File: config.mk
export PLATFORM = ihp-sg13g2
export DESIGN_NAME = reg2_split
export DESIGN_NICKNAME = d
export VERILOG_FILES = /design/src/rtl/reg2_split_pkg.sv /design/src/rtl/reg2_split_fifo.sv /design/src/rtl/reg2_split.sv
export SDC_FILE = /design/constraint.sdc
export NUM_CORES = 1
export LEC_CHECK = 0
export BUFFER_PORTS_ARGS = -buffer_cell sg13g2_buf_1
export CAP_MARGIN = 5
export CORE_AREA = 35 35 126 120
export DETAILED_ROUTE_END_ITERATION = 10
export DIE_AREA = 0 0 161 155
export PLACE_DENSITY = 0.78
export SKIP_CTS_REPAIR_TIMING = 1
export SLEW_MARGIN = 10
export SYNTH_ARGS = -nofsm -noshare
export SYNTH_HDL_FRONTEND = slang
export SYNTH_SLANG_ARGS = --single-unit
export TNS_END_PERCENT = 20
File: constraint.sdc
create_clock -name clk -period 0.9 [get_ports clk]
set_input_delay 0.09 -clock clk [delete_from_list [all_inputs] [get_ports clk]]
set_output_delay 0.09 -clock clk [all_outputs]
set_load 0.01 [all_outputs]
File: src/rtl/reg2_split_pkg.sv
// Shared constants for the two-port steering queue: default sizes and
// the destination-select encodings.
package reg2_split_pkg;

    localparam int WIDTH_DEF = 8;
    localparam int DEPTH_DEF = 2;

    localparam logic SEL_PORT1 = 1'b0;
    localparam logic SEL_PORT2 = 1'b1;

endpackage

File: src/rtl/reg2_split_fifo.sv
// Single-clock FIFO used once per output port. The head entry is read
// straight out of registered storage, so there is no input-to-output path.
module split_fifo #(
    parameter int WIDTH = 8,
    parameter int DEPTH = 2
) (
    input  logic                       clk,
    input  logic                       rst_n,
    input  logic                       i_push,
    input  logic [WIDTH-1:0]           i_data,
    input  logic                       i_pop,
    output logic                       o_full,
    output logic                       o_empty,
    output logic [$clog2(DEPTH):0]     o_count,
    output logic [WIDTH-1:0]           o_head
);

    localparam int AW = $clog2(DEPTH);
    localparam int CW = AW + 1;
    localparam logic [AW-1:0] PTR_ONE = AW'(1);
    localparam logic [CW-1:0] CNT_ONE = CW'(1);
    localparam logic [CW-1:0] CNT_MAX = CW'(DEPTH);

    logic [WIDTH-1:0] r_mem [DEPTH];
    logic [AW-1:0]    r_wr_ptr;
    logic [AW-1:0]    r_rd_ptr;
    logic [CW-1:0]    r_count;

    logic w_do_push;
    logic w_do_pop;

    // A push into a full queue or a pop from an empty one is dropped here,
    // which keeps the count inside 0..DEPTH whatever the caller does.
    assign w_do_push = i_push && (r_count != CNT_MAX);
    assign w_do_pop  = i_pop  && (r_count != {CW{1'b0}});

    // Storage write; contents are deliberately left unreset.
    always_ff @(posedge clk) begin
        if (w_do_push) begin
            r_mem[r_wr_ptr] <= i_data;
        end
    end

    // Pointer and occupancy update with synchronous active-low reset.
    always_ff @(posedge clk) begin
        if (!rst_n) begin
            r_wr_ptr <= {AW{1'b0}};
            r_rd_ptr <= {AW{1'b0}};
            r_count  <= {CW{1'b0}};
        end else begin
            if (w_do_push) begin
                r_wr_ptr <= r_wr_ptr + PTR_ONE;
            end
            if (w_do_pop) begin
                r_rd_ptr <= r_rd_ptr + PTR_ONE;
            end
            case ({w_do_push, w_do_pop})
                2'b10:   r_count <= r_count + CNT_ONE;
                2'b01:   r_count <= r_count - CNT_ONE;
                default: r_count <= r_count;
            endcase
        end
    end

    assign o_full  = (r_count == CNT_MAX);
    assign o_empty = (r_count == {CW{1'b0}});
    assign o_count = r_count;
    assign o_head  = r_mem[r_rd_ptr];

endmodule

File: src/rtl/reg2_split.sv
// Steers each accepted input word into one of two independent FIFOs;
// a full destination only stalls traffic aimed at that destination.
module reg2_split
    import reg2_split_pkg::*;
#(
    parameter int WIDTH = WIDTH_DEF,
    parameter int DEPTH = DEPTH_DEF
) (
    input  logic                       clk,
    input  logic                       rst_n,
    input  logic                       in_valid,
    output logic                       in_ready,
    input  logic [WIDTH-1:0]           in_data,
    input  logic                       in_sel,
    output logic                       out1_valid,
    input  logic                       out1_ready,
    output logic [WIDTH-1:0]           out1_data,
    output logic                       out2_valid,
    input  logic                       out2_ready,
    output logic [WIDTH-1:0]           out2_data,
    output logic [$clog2(DEPTH):0]     cnt1,
    output logic [$clog2(DEPTH):0]     cnt2
);

    logic w_full1;
    logic w_full2;
    logic w_empty1;
    logic w_empty2;
    logic w_accept;
    logic w_push1;
    logic w_push2;
    logic w_pop1;
    logic w_pop2;

    // Readiness looks only at the fill level, never at a same-cycle pop.
    assign in_ready = (in_sel == SEL_PORT2) ? !w_full2 : !w_full1;
    assign w_accept = in_valid && in_ready;
    assign w_push1  = w_accept && (in_sel == SEL_PORT1);
    assign w_push2  = w_accept && (in_sel == SEL_PORT2);

    assign out1_valid = !w_empty1;
    assign out2_valid = !w_empty2;
    assign w_pop1     = out1_valid && out1_ready;
    assign w_pop2     = out2_valid && out2_ready;

    split_fifo #(
        .WIDTH (WIDTH),
        .DEPTH (DEPTH)
    ) u_fifo1 (
        .clk     (clk),
        .rst_n   (rst_n),
        .i_push  (w_push1),
        .i_data  (in_data),
        .i_pop   (w_pop1),
        .o_full  (w_full1),
        .o_empty (w_empty1),
        .o_count (cnt1),
        .o_head  (out1_data)
    );

    split_fifo #(
        .WIDTH (WIDTH),
        .DEPTH (DEPTH)
    ) u_fifo2 (
        .clk     (clk),
        .rst_n   (rst_n),
        .i_push  (w_push2),
        .i_data  (in_data),
        .i_pop   (w_pop2),
        .o_full  (w_full2),
        .o_empty (w_empty2),
        .o_count (cnt2),
        .o_head  (out2_data)
    );

endmodule

==> qor.csv <==
metric;value;unit
clock_sinks;42;
critPathKind;flip-flop to output pin;
dieArea;0.0250;sq mm
antenna_found_initial;0;
skew;0.00701;ns
synth_xor_area_frac;0.00829;
fillers;366;
worstPathArrival;0.87;ns
worst_slew_pin_slew;0.156;ns
final_util;0.620;
power_frac_clock;0.178;
area_growth_syn_to_layout;27.3;%
critPathMaxFanout;3;
drt-wirelength-per-cell;25.1;microns
drv_fanout;0;
regArea;0.00206;sq mm
synthMuxAreaShare;0.254;
end_kind;output pin;
yosysWarnings;1;
drt.antenna.violating_nets;0;
portBuffers;36;
required;0.81;ns
ir_drop;12200;uV
fin_ws;-0.0578;ns
status;complete, but fails checks;
grt_use_total;0.0340;
intPower;3.76;mW
syn_area;0.00350;sq mm
wl_metal4;99;microns
grt_pass1_vias;1403;
synth_compound_area_frac;0.0476;
wl_metal2;3270;microns
crit_path_start;u_fifo1.o_count[1];
gr-total-overflow;0;
finalSetupViolations;3;
globalplace.congestion;0.513;
p_sw_frac;0.176;
synth_simple_gate_area_frac;0.0849;
fmax;1040;MHz
drt_drc_violations_left;0;
ys_ff_latch;42;
drtPass1Iterations;4;
drv_slew;0;
drive_gt1_frac;0.177;
drt_wl_total;6370;microns
core;0.00720;sq mm
timing.rr.start;u_fifo1.o_count[1];
worstHoldPathType;input pin to flip-flop;
diodes;0;
hold_viol_final;0;
grt_pass1_wl;9300;microns
nets;264;
rsz0062_at_grt;true;
max-cap-violations;0;
cp-start-kind;flip-flop;
fin_cells;254;
clock-root-buffer;buf_4;
rows;21;
hpwlAfterDp;4940;microns
die_w;161;microns
wl_metal3;3000;microns
min_period_over_period;1.06;
cts_buffers;9;
start_util;0.487;
via_count;1283;
combinationalPowerShare;0.140;
die_h;155;microns
clkLatencyLatePin;0.22;ns
synth_comb_area_leader;multiplexers;
cts_tree;built;
synth_area_per_cell;23.7;sq um
clk_pin_slew;0.05;ns
post-place-cells;236;
ys.flop_type;dfrbpq_1;
seqPwrFrac;0.682;
pwr_density_cell;1020;mW/mm^2
multi_input_area;0.00139;sq mm
ctsHtreeMaxLevel;3;
drt_iter0_drc;57;
nWellTaps;0;
io_pins;37;
p_sw;802;uW
r2r_slack;0.04;ns
synth_cell_types;24;
slew_headroom;0.938;
viasPerCell;5.05;
grt_max_degree;9;
syn_inst;148;
min_from;in_data[0];
period_needed;0.958;ns
yosysSeqAreaShare;0.587;
violations;setup timing;
cts_buffer_depth;2;
p_leak;198;nW
kinds of logic (layout without fill, tap and decap cells):
logic type | after synthesis | in the layout
buffers and inverters | 8 | 73
XOR/XNOR | 2 | 2
AO/OA/AOI/OAI | 18 | 18
other | 1 | 42
AND/OR/NAND/NOR | 28 | 28
multiplexers | 49 | 49
flip-flops | 42 | 42
area by class of cell:
| cell class | count | share of cell area |
|---|---|---|
| sequential | 42 | 0.462 |
| multi-input combinational | 97 | 0.312 |
| timing repair buffer | 54 | 0.116 |
| tie | 42 | 0.0683 |
| clock buffer | 9 | 0.0293 |
| clock inverter | 6 | 0.00732 |
| inverter | 4 | 0.00488 |
power by group through the flow:
stage          Clock [mW]  Combinational (mW)  Sequential [mW]
6_report            0.812               0.639             3.11
5_1_grt             0.900               0.705             3.13
4_1_cts             0.829               0.619             3.11
3_5_place_dp            0               0.613             3.14
3_3_place_gp            0               0.603             3.13
2_1_floorplan           0               0.419             3.08
placed cells by master, fill, tap and decap left out:
cell      instances
buf_1            31
inv_1            10
nor2_2            2
o21ai_1           8
nand3b_1          2
mux2_2            1
nor3_2            2
nand2b_1          2
buf_4            11
a21oi_1           8
nand2_1           1
mux2_1           48
buf_2            16
dfrbpq_1         39
xor2_1            2
dfrbpq_2          3
a22oi_1           2
nor2_1            4
and2_1            1
nor2b_2           2
nand2_2           1
and3_1            3
or3_2             1
or3_1             1
buf_8             5
tiehi            42
nand2b_2          1
nor2b_1           5
flip-flops by register name (all words and copies together) (netlist names), named ones only:
signal / cells
u_fifo1.r_mem: 16
u_fifo2.r_rd_ptr: 1
u_fifo2.o_count: 2
u_fifo1.o_count: 2
u_fifo2.r_mem: 16
u_fifo1.r_wr_ptr: 1
u_fifo1.r_rd_ptr: 1
u_fifo2.r_wr_ptr: 1
Yosys cell counts (2+ instances only):
cell / count / area (sq um)
and3_1: 3 / 38.1
buf_2: 2 / 18.1
a22oi_1: 2 / 21.7
nor2b_2: 2 / 25.4
nand3b_1: 2 / 25.4
a21oi_1: 8 / 72.6
dfrbpq_1: 42 / 2060
o21ai_1: 8 / 72.6
nor2_1: 6 / 43.5
nand2b_1: 2 / 18.1
nor2b_1: 5 / 45.4
buf_1: 2 / 14.5
mux2_1: 48 / 871
xor2_1: 2 / 29.0
inv_1: 4 / 21.8
nor3_2: 2 / 32.7
worst max-delay path: stages, from the launching register on:
cell and delay (ns):
dfrbpq_1 0.19, nor2b_2 0.14, buf_8 0.10, nor2b_1 0.09, a21oi_1 0.04, buf_2 0.09
worst paths after layout:
| check | to | cells after the start |
|---|---|---|
| worst max-delay path | in_ready | 5 |
| worst min-delay path | u_fifo1.r_mem[1][0] | 2 |
| worst max register to register | u_fifo1.r_mem[1][6] | 4 |
| worst min register to register | u_fifo2.r_mem[0][2] | 1 |
layer usage:
layer,vias to the layer above,part of all wire,GRT usage
Metal5,-,0,0
Metal4,0,0.016,0
Metal3,13,0.47,0.0618
Metal2,543,0.51,0.0756
Metal1,727,-,-
per-stage QoR:
step	area, sq um	TNS, ns	hold WS (ns)	setup slack [ns]	power, mW
after floorplan	3810	-0.0728	0.199	-0.00909	3.50
after global placement	4190	0	0.309	0.0521	3.73
after detailed placement	4190	0	0.310	0.0383	3.75
after CTS	4350	-1.43	0.0867	-0.144	4.56
after global routing	4460	-0.517	0.0801	-0.113	4.74
final	4460	-0.0607	0.0939	-0.0578	4.56
No activity file was read; power rests on OpenSTA's default activity.
